==> src/rtl/cap_clear_regs_seq.sv <==
// cap_clear_regs_seq: issues a 32-bit register clear mask to the regfile as quarter beats.
// CAP_CLEAR_SKIP_EMPTY_EN: when defined, quarters with an empty mask byte are skipped.
module cap_clear_regs_seq #(
    parameter int DATA_WIDTH = 64,
    parameter int ID_WIDTH   = 4
) (
    input  logic                  clk_i,
    input  logic                  rst_i,
    input  logic                  flush_i,
    input  logic                  req_valid_i,
    output logic                  req_ready_o,
    input  logic [31:0]           req_mask_i,
    input  logic [ID_WIDTH-1:0]   req_id_i,
    input  logic                  port_busy_i,
    output logic                  we_o,
    output logic                  clr_o,
    output logic [4:0]            waddr_o,
    output logic [DATA_WIDTH-1:0] wdata_o,
    output logic [7:0]            mask_o,
    output logic [1:0]            quarter_o,
    output logic                  done_o,
    output logic [ID_WIDTH-1:0]   done_id_o
);
    typedef enum logic [1:0] {IDLE, RUN, DONE} state_t;
    state_t              state;
    logic [31:0]         pend;
    logic [31:0]         pend_nxt;
    logic [31:0]         acc_mask;
    logic [1:0]          q;
    logic [ID_WIDTH-1:0] id;
`ifdef CAP_CLEAR_SKIP_EMPTY_EN
    function automatic logic [1:0] first_q(input logic [31:0] m);
        return (m[7:0] != 8'h00) ? 2'd0 : (m[15:8] != 8'h00) ? 2'd1 :
               (m[23:16] != 8'h00) ? 2'd2 : 2'd3;
    endfunction
`endif
    // x0 is hardwired zero, so it never takes part in a clear
    assign acc_mask    = req_mask_i & ~32'h1;
    assign pend_nxt    = pend & ~(32'hFF << {q, 3'b000});
    assign req_ready_o = (state == IDLE) && !flush_i;
    assign we_o        = (state == RUN) && !port_busy_i && !flush_i;
    assign clr_o       = we_o;
    assign mask_o      = we_o ? pend[{q, 3'b000} +: 8] : 8'h00;
    assign quarter_o   = we_o ? q : 2'd0;
    assign done_o      = (state == DONE) && !flush_i;
    assign done_id_o   = id;
    assign waddr_o     = 5'd0;
    assign wdata_o     = '0;
    always_ff @(posedge clk_i) begin
        if (rst_i) begin
            state <= IDLE;
            pend  <= '0;
            q     <= '0;
            id    <= '0;
        end else begin
            case (state)
                IDLE: if (req_valid_i && req_ready_o) begin
                    pend <= acc_mask;
                    id   <= req_id_i;
`ifdef CAP_CLEAR_SKIP_EMPTY_EN
                    q     <= first_q(acc_mask);
                    state <= (acc_mask == 32'h0) ? DONE : RUN;
`else
                    q     <= 2'd0;
                    state <= RUN;
`endif
                end
                RUN: if (flush_i) begin
                    state <= IDLE;
                    pend  <= '0;
                    q     <= '0;
                end else if (!port_busy_i) begin
                    pend <= pend_nxt;
`ifdef CAP_CLEAR_SKIP_EMPTY_EN
                    q <= first_q(pend_nxt);
                    if (pend_nxt == 32'h0) state <= DONE;
`else
                    q <= q + 2'd1;
                    if (q == 2'd3) state <= DONE;
`endif
                end
                default: begin
                    state <= IDLE;
                    pend  <= '0;
                    q     <= '0;
                end
            endcase
        end
    end
endmodule

==> config.mk <==
export PLATFORM = ihp-sg13g2
export DESIGN_NAME = cap_clear_regs_seq
export DESIGN_NICKNAME = d
export VERILOG_FILES = /design/src/rtl/cap_clear_regs_seq.sv
export SDC_FILE = /design/constraint.sdc
export NUM_CORES = 1
export LEC_CHECK = 0
export BUFFER_PORTS_ARGS = -buffer_cell sg13g2_buf_4
export CORE_UTILIZATION = 43
export DETAILED_ROUTE_END_ITERATION = 10
export PLACE_DENSITY = 0.78
export SLEW_MARGIN = 5
export SYNTH_ARGS = -nofsm -noshare
export SYNTH_HDL_FRONTEND = slang
export SYNTH_SLANG_ARGS = --single-unit
==> constraint.sdc <==
create_clock -name clk_i -period 1.4 [get_ports clk_i]
set_input_delay 0.42 -clock clk_i [delete_from_list [all_inputs] [get_ports clk_i]]
set_output_delay 0.42 -clock clk_i [all_outputs]
set_load 0.02 [all_outputs]
; ---- After elaboration in Yosys (flattened, before gate mapping)
; Cells that the tools add are included.
[op_classes]
addsub = 1
n_mul = 0
n_div = 0
order_cmp = 0
n_eq_ne = 6
n_shift = 2
muxes = 15
n_bitwise = 2
reduce_logical = 11
[op_table]
columns = op, count
row1 = 32-bit 2-to-1 mux, 3
row2 = 32-bit case mux with 2 select lines, 1
row3 = 32-bit AND, 1
row4 = 32-bit inverter, 1
row5 = 32-bit by 6-bit variable part select with 8-bit output, 1
row6 = "8-bit by 5-bit << shifter with 32-bit output, first input constant", 1
row7 = 2-bit 2-to-1 mux, 8
row8 = 8-bit 2-to-1 mux, 1
row9 = 2-bit case mux with 2 select lines, 2
row10 = 1-bit logical AND, 5
row11 = "2-bit == test, second input constant", 2
row12 = 2-bit AND reduction, 2
row13 = "3-bit by 2-bit inequality test with 1-bit output, second input constant", 1
row14 = "3-bit inequality test, second input constant", 1
row15 = 3-bit AND reduction, 1
row16 = "2-bit by 1-bit adder with 2-bit output, second input constant", 1
row17 = "2-bit by 1-bit == test with 1-bit output, second input constant", 1
row18 = 1-bit zero test, 2
row19 = 2-bit zero test, 1
row20 = "2-bit by 1-bit inequality test with 1-bit output, second input constant", 1
[totals]
reg_bits = 40
latchBits = 0
ram_bits = 0
mem_bits_ro = 0
in_bits = 41
output_inout_bits = 87
mem_count = 0

; ---- Longest topological paths before layout
; Gate-level depths: netlist of the first run.
[depth]
ltp_word = 6
depth_mapped = 6
mapped_depth_nobuf = 4

; ---- Worst setup path before layout of the first run
; OpenSTA, ideal clock, no wires.
[synth_path]
kind = input -> output
start = input port flush_i
end = output port quarter_o[0]
arrival_ns = 1.088
slack_ns = -0.108
cell_stages = 4
n_path_buf = 2
cell_sequence = buf_8 > nor4_1 > buf_1 > and2_1
[synth_via]
elab_chain_cells = 3
[synth_rtl]
columns = element, line_no
row1 = "start, declared", 9  ; input logic flush_i,
row2 = 1-bit zero test, 41  ; assign we_o = (state == RUN) && !port_busy_i && !flush_i;
row3 = 1-bit logical AND, 41
row4 = via clr_o, 16  ; output logic clr_o,
row5 = 2-bit 2-to-1 mux, 44  ; assign quarter_o = we_o ? q : 2'd0;
row6 = "end, declared", 20  ; output logic [1:0] quarter_o,
; The timed path passes the listed nets, and every way through them passes these cells.

; ---- Final worst setup path of the first run
[layout_path]
start = register q[1]
end = output port mask_o[5]
[layout_via]
elab_chain_cells = 2
[layout_rtl]
columns = element, line_no
row1 = "start, declared", 29  ; logic [1:0] q;
row2 = "start signal, assigned", 78  ; q <= q + 2'd1;
row3 = 32-bit by 6-bit variable part select with 8-bit output, 43  ; assign mask_o = we_o ? pend[{q, 3'b000} +: 8] : 8'h00;
row4 = 8-bit 2-to-1 mux, 43
row5 = "end, declared", 19  ; output logic [7:0] mask_o,
; Every way passes these cells.

==> results of run 1 <==
worst paths after layout:
check	from	endpoint	slack [ns]	cells after the start
hold / removal	pend[0]	pend[0]	0.28	1
hold reg to reg	pend[0]	pend[0]	0.28	1
setup reg to reg	state[1]	pend[18]	0.22	6
setup / recovery	q[1]	mask_o[5]	-0.03	5
metal layers:
layer	up-vias	part of all wire (%)	GRT usage, %
Metal5	-	0	0
Metal2	677	55	16.2
Metal1	916	-	-
Metal4	0	0.080	0
Metal3	4	45	11.4
registers in the layout, summed over array words and instances (netlist names):
register / count
state: 2
pend: 32
done_id_o: 4
q: 2
stage by stage:
stage                     instances  utilization (%)  worst slack, ns  TNS, ns
after floorplan                 351                -           0.0223        0
after global placement          350             57.9          -0.0196  -0.0932
after detailed placement        350             57.9          -0.0337   -0.207
after CTS                       361             61.1          -0.0526   -0.325
after global routing            366             61.9           -0.111    -1.14
final                           366             61.9          -0.0263   -0.181
power groups by stage:
stage	sequential (uW)	combinational [uW]	clock (uW)
final	1620	321	488
after CTS	1620	306	505
after detailed placement	1640	297	0
after global placement	1640	292	0
after global routing	1630	350	543
after floorplan	1640	228	0
logic make-up after synthesis:
group / after synthesis / share of synthesized area (%)
buffers and inverters: 84 / 16.5
and+or+nand+nor: 67 / 15.4
AOI/OAI and AO/OA: 39 / 11.8
muxes: 12 / 9.04
other: 2 / 0.348
DFF: 40 / 46.9
area by class of cell:
type | instances | area, um2
repair buffers | 86 | 1280
clock buffers | 9 | 131
fillers | 464 | 3520
inverters | 4 | 23.6
flip-flops and latches | 40 | 1970
tie cells | 109 | 791
multi-input cells | 118 | 1540
layout by cell type, fill, tap and decap left out, types with 5 or more instances in the layout:
| cell type | count |
|---|---|
| buf_4 | 60 |
| dfrbpq_1 | 37 |
| tiehi | 40 |
| buf_1 | 16 |
| a21o_1 | 32 |
| and2_1 | 43 |
| buf_8 | 15 |
| tielo | 69 |
| nand3b_1 | 5 |
| mux4_1 | 8 |
timing repair:
action / in CTS / in global routing
cloned: 0 / 0
setup buffers: 2 / 5
gates resized for setup: 21 / 8
pin swaps: 4 / 3
setup endpoints to repair: 12 / 13
==> reports/summary.txt, run 1 <==
outcome: finished with violations
failing checks: setup timing
Commonest cells post-synth: buf_1, and2_1, dfrbpq_1
Post-DP HPWL: 7.27 mm
Synth Warn #: 1
number of synthesized register bits: 40
Slew headroom: 90.4%
DR WL/cell: 24.0 um
delay-heaviest family, CP: buffers and inverters
Metal4 wire length: 7 um
first-pass GRT wire length: 13.0 mm
MaxCap Viol Count: 0
I/O pin count: 128
largest cells by area after synthesis: dfrbpq_1, buf_1, and2_1
Die Area: 17800 um2
antenna violations before repair: 0
fmax: 0.701 GHz
area overhead of the layout relative to synthesis: 37.2%
Synth cell types: 25
max-slew violations: 0
Metal3 wire len: 3.95 mm
final hold slack: 0.281 ns
CP Buf/Inv Count: 3
Initial Util: 45.1%
Cell Area, Placed: 5360 um2
max-fanout violation count: 0
TritonCTS clock tree: done
fin crit period: 1.43 ns
RSZ-0062 raised after global routing: true
Internal Power: 1990 uW
most common cell in the netlist: buf_1
PwrDens: 425 nW/um2
hold_buf cts: 0
layout cell share with drive strength beyond 1: 25.7%
sequential fraction of the synthesis area: 46.9%
final wirelength: 8.78 mm
top-area cell type share of the netlist area: 46.9%
Metal2 wire length: 4.82 mm
share of power burned in the clock network: 20.1%
CP Cell Sequence: buf_4 > buf_1 > mux4_1 > and2_1 > buf_8
DRC Markers: 0
Die W: 134 um
CTS Buffer Depth: 2
Final Cell Area: 5730 um2
Worst Setup Start Kind: flop
worst skew pair latency: 0.22 ns
sequential power share: 66.7%
Die Span Y: 134 um
core footprint: 9250 um2
htree depth: 3
Finish-stage setup viols: 10
synthesized area: 4180 um2
tapcells inserted: 0
cells after synthesis: 244
Clock transition at path regs: 0.04 ns
Final ANT Viol Nets: 0
WP data arrival: 1.01 ns
DR pass1 iterations: 4
Peak VDD IR: 0.00764 V
Fin. Hold Viols: 0
crit path max fanout: 8
Root Buffer: buf_4
total clock sinks: 40
Nets: 409
largest net degree at the start of global routing: 9
critical path data required time: 0.98 ns
CP endpoint kind: primary output
diode count: 0
Final Power: 2430 uW
final worst slack: -0.0263 ns
Logic pwr share: 13.2%
grt ovf: 0
Critical-path top delay cell: dfrbpq_1
Row Count: 25
Synth area leader: dfrbpq_1
CTS Buf Count: 9
initial DRC count: 54
Avg Cell Area, Syn: 17.1 um2
Slew @ Worst Pin: 0.241 ns
Crit Path Class: flop to primary output
Net Sw Frac: 18.3%
skew final: 0.00371 ns
Via density: 4.36
vias in the first global route: 1891
GP Congestion: 0.513
min-delay worst type: flop to flop
Leakage Power: 0.262 uW
via count: 1597
Net Sw Power: 446 uW
period utilization: 102%
port buffer count: 57
Total GRT Usage: 6.78%
main flop type after synthesis: dfrbpq_1
slowest cell delay on critical path: 0.21 ns
No activity file was read; power rests on OpenSTA's default activity.
==> run 2: changes to the inputs <==
Clock period 1.4 ns to 1.3 ns, I/O delays scaled along.
==> reports/summary.txt, run 2 (same netlist as run 1, synthesis figures left out) <==
PwrDens: 455 nW/um2
share of power burned in the clock network: 19.8%
Die Span Y: 134 um
Root Buffer: buf_4
Internal Power: 2150 uW
RSZ-0062 raised after global routing: true
Metal3 Usage GRT: 10.2%
skew final: 0.00408 ns
Post-Layout Cell Count: 367
number of flip-flops in the largest register: 32
Initial Util: 45.1%
Metal2 wire length: 5.11 mm
Die W: 134 um
Final ANT Viol Nets: 0
Metal3 wire len: 3.75 mm
Slew @ Worst Pin: 0.230 ns
outcome: finished with violations
total clock sinks: 40
final wirelength: 8.98 mm
final worst slack: -0.0809 ns
port buffer count: 57
Total GRT Usage: 6.92%
commonest non-fill, non-tap cell in the layout: tielo
DRC Markers: 0
via count: 1664
antenna violations before repair: 0
most frequent cells in the layout: tielo, buf_4, and2_1, tiehi, dfrbpq_1
Net Sw Power: 474 uW
TritonCTS clock tree: done
CP Cell Sequence: buf_16 > nor4_2 > buf_2 > and2_1 > buf_4
Peak VDD IR: 0.00325 V
Via density: 4.53
Net Sw Frac: 18.1%
Nets: 410
hold_buf cts: 0
DR WL/cell: 24.5 um
first-pass GRT wire length: 13.3 mm
Critical-path top delay cell: nor4_2
crit path max fanout: 6
Slew headroom: 90.8%
vias in the first global route: 1789
CTS Buf Count: 9
Leakage Power: 0.258 uW
GRT Metal2 Usage: 18.4%
failing checks: setup timing
area overhead of the layout relative to synthesis: 37.8%
dpl cells: 353
initial DRC count: 47
Fin. Hold Viols: 0
grt ovf: 0
CTS Buffer Depth: 2
fin crit period: 1.38 ns
Row Count: 25
min-delay worst type: flop to flop
Top reg by flops: pend
Logic pwr share: 13.5%
max-slew violations: 0
DR pass1 iterations: 4
I/O pin count: 128
max-fanout violation count: 0
Crit Path Class: input pin to primary output
sequential power share: 66.8%
Final Cell Area: 5760 um2
CP endpoint kind: primary output
Post-DP HPWL: 7.61 mm
Finish-stage setup viols: 12
Die Area: 17800 um2
grt Metal4 use: 0.132%
core footprint: 9250 um2
fmax: 0.724 GHz
slowest cell delay on critical path: 0.17 ns
GP Congestion: 0.514
diode count: 0
CP Buf/Inv Count: 3
MaxCap Viol Count: 0
htree depth: 3
Cell Area, Placed: 5430 um2
Metal4 wire length: 118 um
Worst Setup Start Kind: input pin
critical path data required time: 0.91 ns
largest net degree at the start of global routing: 9
grt peak-use layer: Metal2
tapcells inserted: 0
layout cell share with drive strength beyond 1: 26.2%
worst skew pair latency: 0.23 ns
WP data arrival: 0.99 ns
Clock transition at path regs: 0.04 ns
period utilization: 106%
delay-heaviest family, CP: buffers and inverters
==> run 2: cell types whose count changed in the layout (fill, tap and decap cells not counted) <==
cell     delta
nor2b_1     -1
buf_2       +2
nor3_1      +1
nor2b_2     +1
buf_8       +2
nor3_2      -1
buf_4       -2
buf_1       -1
==> run 2: final cells by class <==
cell class,count,area (um2)
inverters,4,23.6
flip-flops and latches,40,1970
clock buffers,9,131
fillers,479,3500
multi-input cells,118,1530
repair buffers,87,1310
tie cells,109,791
==> run 2: repair_timing <==
item,in CTS,in global routing
setup buffers,3,2
endpoints found under the hold margin,0,0
pin swaps,6,3
endpoints found under the setup margin,12,32
resized for setup,16,7
==> run 2: stage by stage <==
step                setup slack, ns  TNS (ns)  total power, uW  hold WS [ns]  utilization (%)
finish                      -0.0809    -0.785             2620         0.282             62.2
global route                 -0.139     -1.53             2720         0.296             62.2
CTS                         -0.0711    -0.726             2620         0.281             61.6
detailed placement           -0.106     -3.06             2100         0.269             58.6
global placement            -0.0799     -2.04             2090         0.266             58.6
floorplan                 0.0000978         0             2010         0.254                -
==> run 2: final timing paths <==
| path | start | to | slack, ns | cells past startpoint |
|---|---|---|---|---|
| worst max-delay path | port_busy_i | mask_o[7] | -0.08 | 5 |
| worst min-delay path | pend[0] | pend[0] | 0.28 | 1 |
| worst max register to register | state[0] | pend[9] | 0.14 | 6 |
| worst min register to register | pend[0] | pend[0] | 0.28 | 1 |
==> run 2: layer usage <==
layer	share of wire (%)	vias to the layer above
Metal5	0	-
Metal4	1.3	0
Metal3	42	22
Metal2	57	721
Metal1	-	921
==> run 2: power groups by stage <==
stage | registers (uW) | logic (uW) | clock network, uW
finish | 1750 | 353 | 517
CTS | 1750 | 337 | 535
global route | 1750 | 384 | 586
global placement | 1770 | 323 | 0
detailed placement | 1770 | 329 | 0
floorplan | 1760 | 246 | 0
==> run 3: changes to the inputs <==
Settings changed: RECOVER_POWER set to 100.
==> reports/summary.txt, run 3 (same netlist as run 1, synthesis figures left out) <==
outcome: finished with violations
failing checks: setup timing
Total GRT Usage: 6.92%
Clock transition at path regs: 0.04 ns
area overhead of the layout relative to synthesis: 36.8%
DRC Markers: 0
diode count: 0
Crit Path Class: input pin to primary output
via count: 1644
CTS Buf Count: 9
Peak VDD IR: 0.00371 V
fmax: 0.724 GHz
Via density: 4.48
DR WL/cell: 24.4 um
final wirelength: 8.97 mm
initial DRC count: 45
most frequent cells in the layout: tielo, buf_4, and2_1, tiehi, dfrbpq_1
Post-DP HPWL: 7.61 mm
Worst Setup Start Kind: input pin
GP Congestion: 0.514
final hold slack: 0.282 ns
setup TNS: -0.778 ns
Multi-input gate area: 1530 um2
Final Power: 2610 uW
DR pass1 iterations: 4
number of flip-flops in the largest register: 32
crit path max fanout: 6
final worst slack: -0.0804 ns
total clock sinks: 40
WP data arrival: 0.99 ns
TritonCTS clock tree: done
htree depth: 3
Final ANT Viol Nets: 0
vias in the first global route: 1789
hold_buf cts: 0
RSZ-0062 raised after global routing: true
skew final: 0.00426 ns
delay-heaviest family, CP: buffers and inverters
first-pass GRT wire length: 13.3 mm
Finish-stage setup viols: 12
period utilization: 106%
Slew headroom: 90.8%
port buffer count: 57
critical path data required time: 0.91 ns
Metal3 wire len: 3.72 mm
Fin. Hold Viols: 0
worst skew pair latency: 0.23 ns
Leakage Power: 0.259 uW
CP Cell Sequence: buf_16 > nor4_2 > buf_2 > and2_1 > buf_4
Filler Cells Inserted: 484
layout cell share with drive strength beyond 1: 24.8%
core footprint: 9250 um2
slowest cell delay on critical path: 0.17 ns
Nets: 410
Die W: 134 um
CP endpoint kind: primary output
CP Buf/Inv Count: 3
I/O pin count: 128
Slew @ Worst Pin: 0.230 ns
register area: 1970 um2
max-slew violations: 0
Row Count: 25
MaxCap Viol Count: 0
Metal2 wire length: 5.18 mm
antenna violations before repair: 0
Initial Util: 45.1%
Metal4 wire length: 79 um
Top reg by flops: pend
Die Area: 17800 um2
grt ovf: 0
CTS Buffer Depth: 2
min-delay worst type: flop to flop
PwrDens: 457 nW/um2
fin crit period: 1.38 ns
max-fanout violation count: 0
tapcells inserted: 0
Die Span Y: 134 um
Root Buffer: buf_4
largest net degree at the start of global routing: 9
Critical-path top delay cell: nor4_2
commonest non-fill, non-tap cell in the layout: tielo
[run 3: cell types whose count changed in the layout (fill, tap and decap cells not counted)]
cell / change
buf_1: +4
nor2b_1: +1
nor2b_2: -1
buf_4: -3
buf_8: -1
[run 3: metrics by stage]
| step | cells | instance area [um2] | util, % | worst slack (ns) |
|---|---|---|---|---|
| global placement | 353 | 5430 | 58.6 | -0.0799 |
| global route | 367 | 5720 | 61.8 | -0.139 |
| finish | 367 | 5720 | 61.8 | -0.0804 |
| floorplan | 351 | 4970 | - | 0.0000978 |
| CTS | 365 | 5700 | 61.6 | -0.0711 |
| detailed placement | 353 | 5430 | 58.6 | -0.106 |
[run 3: final cells by class]
class / count / area share, %
sequential: 40 / 34.4
tie: 109 / 13.8
inverter: 4 / 0.413
clock buffer: 9 / 2.29
timing repair buffer: 87 / 22.3
multi-input combinational: 118 / 26.8
[run 3: repair_timing]
| action | in CTS | in global routing |
|---|---|---|
| endpoints found under the setup margin | 12 | 32 |
| resized for setup | 16 | 7 |
| pin swaps | 6 | 3 |
| setup buffers | 3 | 2 |
| hold endpoints to repair | 0 | 0 |
[run 3: path summary, 6_finish.rpt]
path / start / endpoint / slack (ns) / cells past startpoint
max: port_busy_i / mask_o[7] / -0.08 / 5
min reg2reg: pend[0] / pend[0] / 0.28 / 1
max reg2reg: state[1] / pend[9] / 0.05 / 6
min: pend[0] / pend[0] / 0.28 / 1
[run 3: report_power, final]
part	internal [uW]	total, uW	switching [uW]
Clock	253	518	264
Combinational	155	346	191
Sequential	1730	1750	17.8
Total	2140	2610	473
[run 3: metal layers]
layer,vias up,part of all wire [%],global-route usage (%)
Metal1,922,-,-
Metal2,709,58,18.4
Metal3,13,41,10.2
Metal4,0,0.88,0.132
Metal5,-,0,0
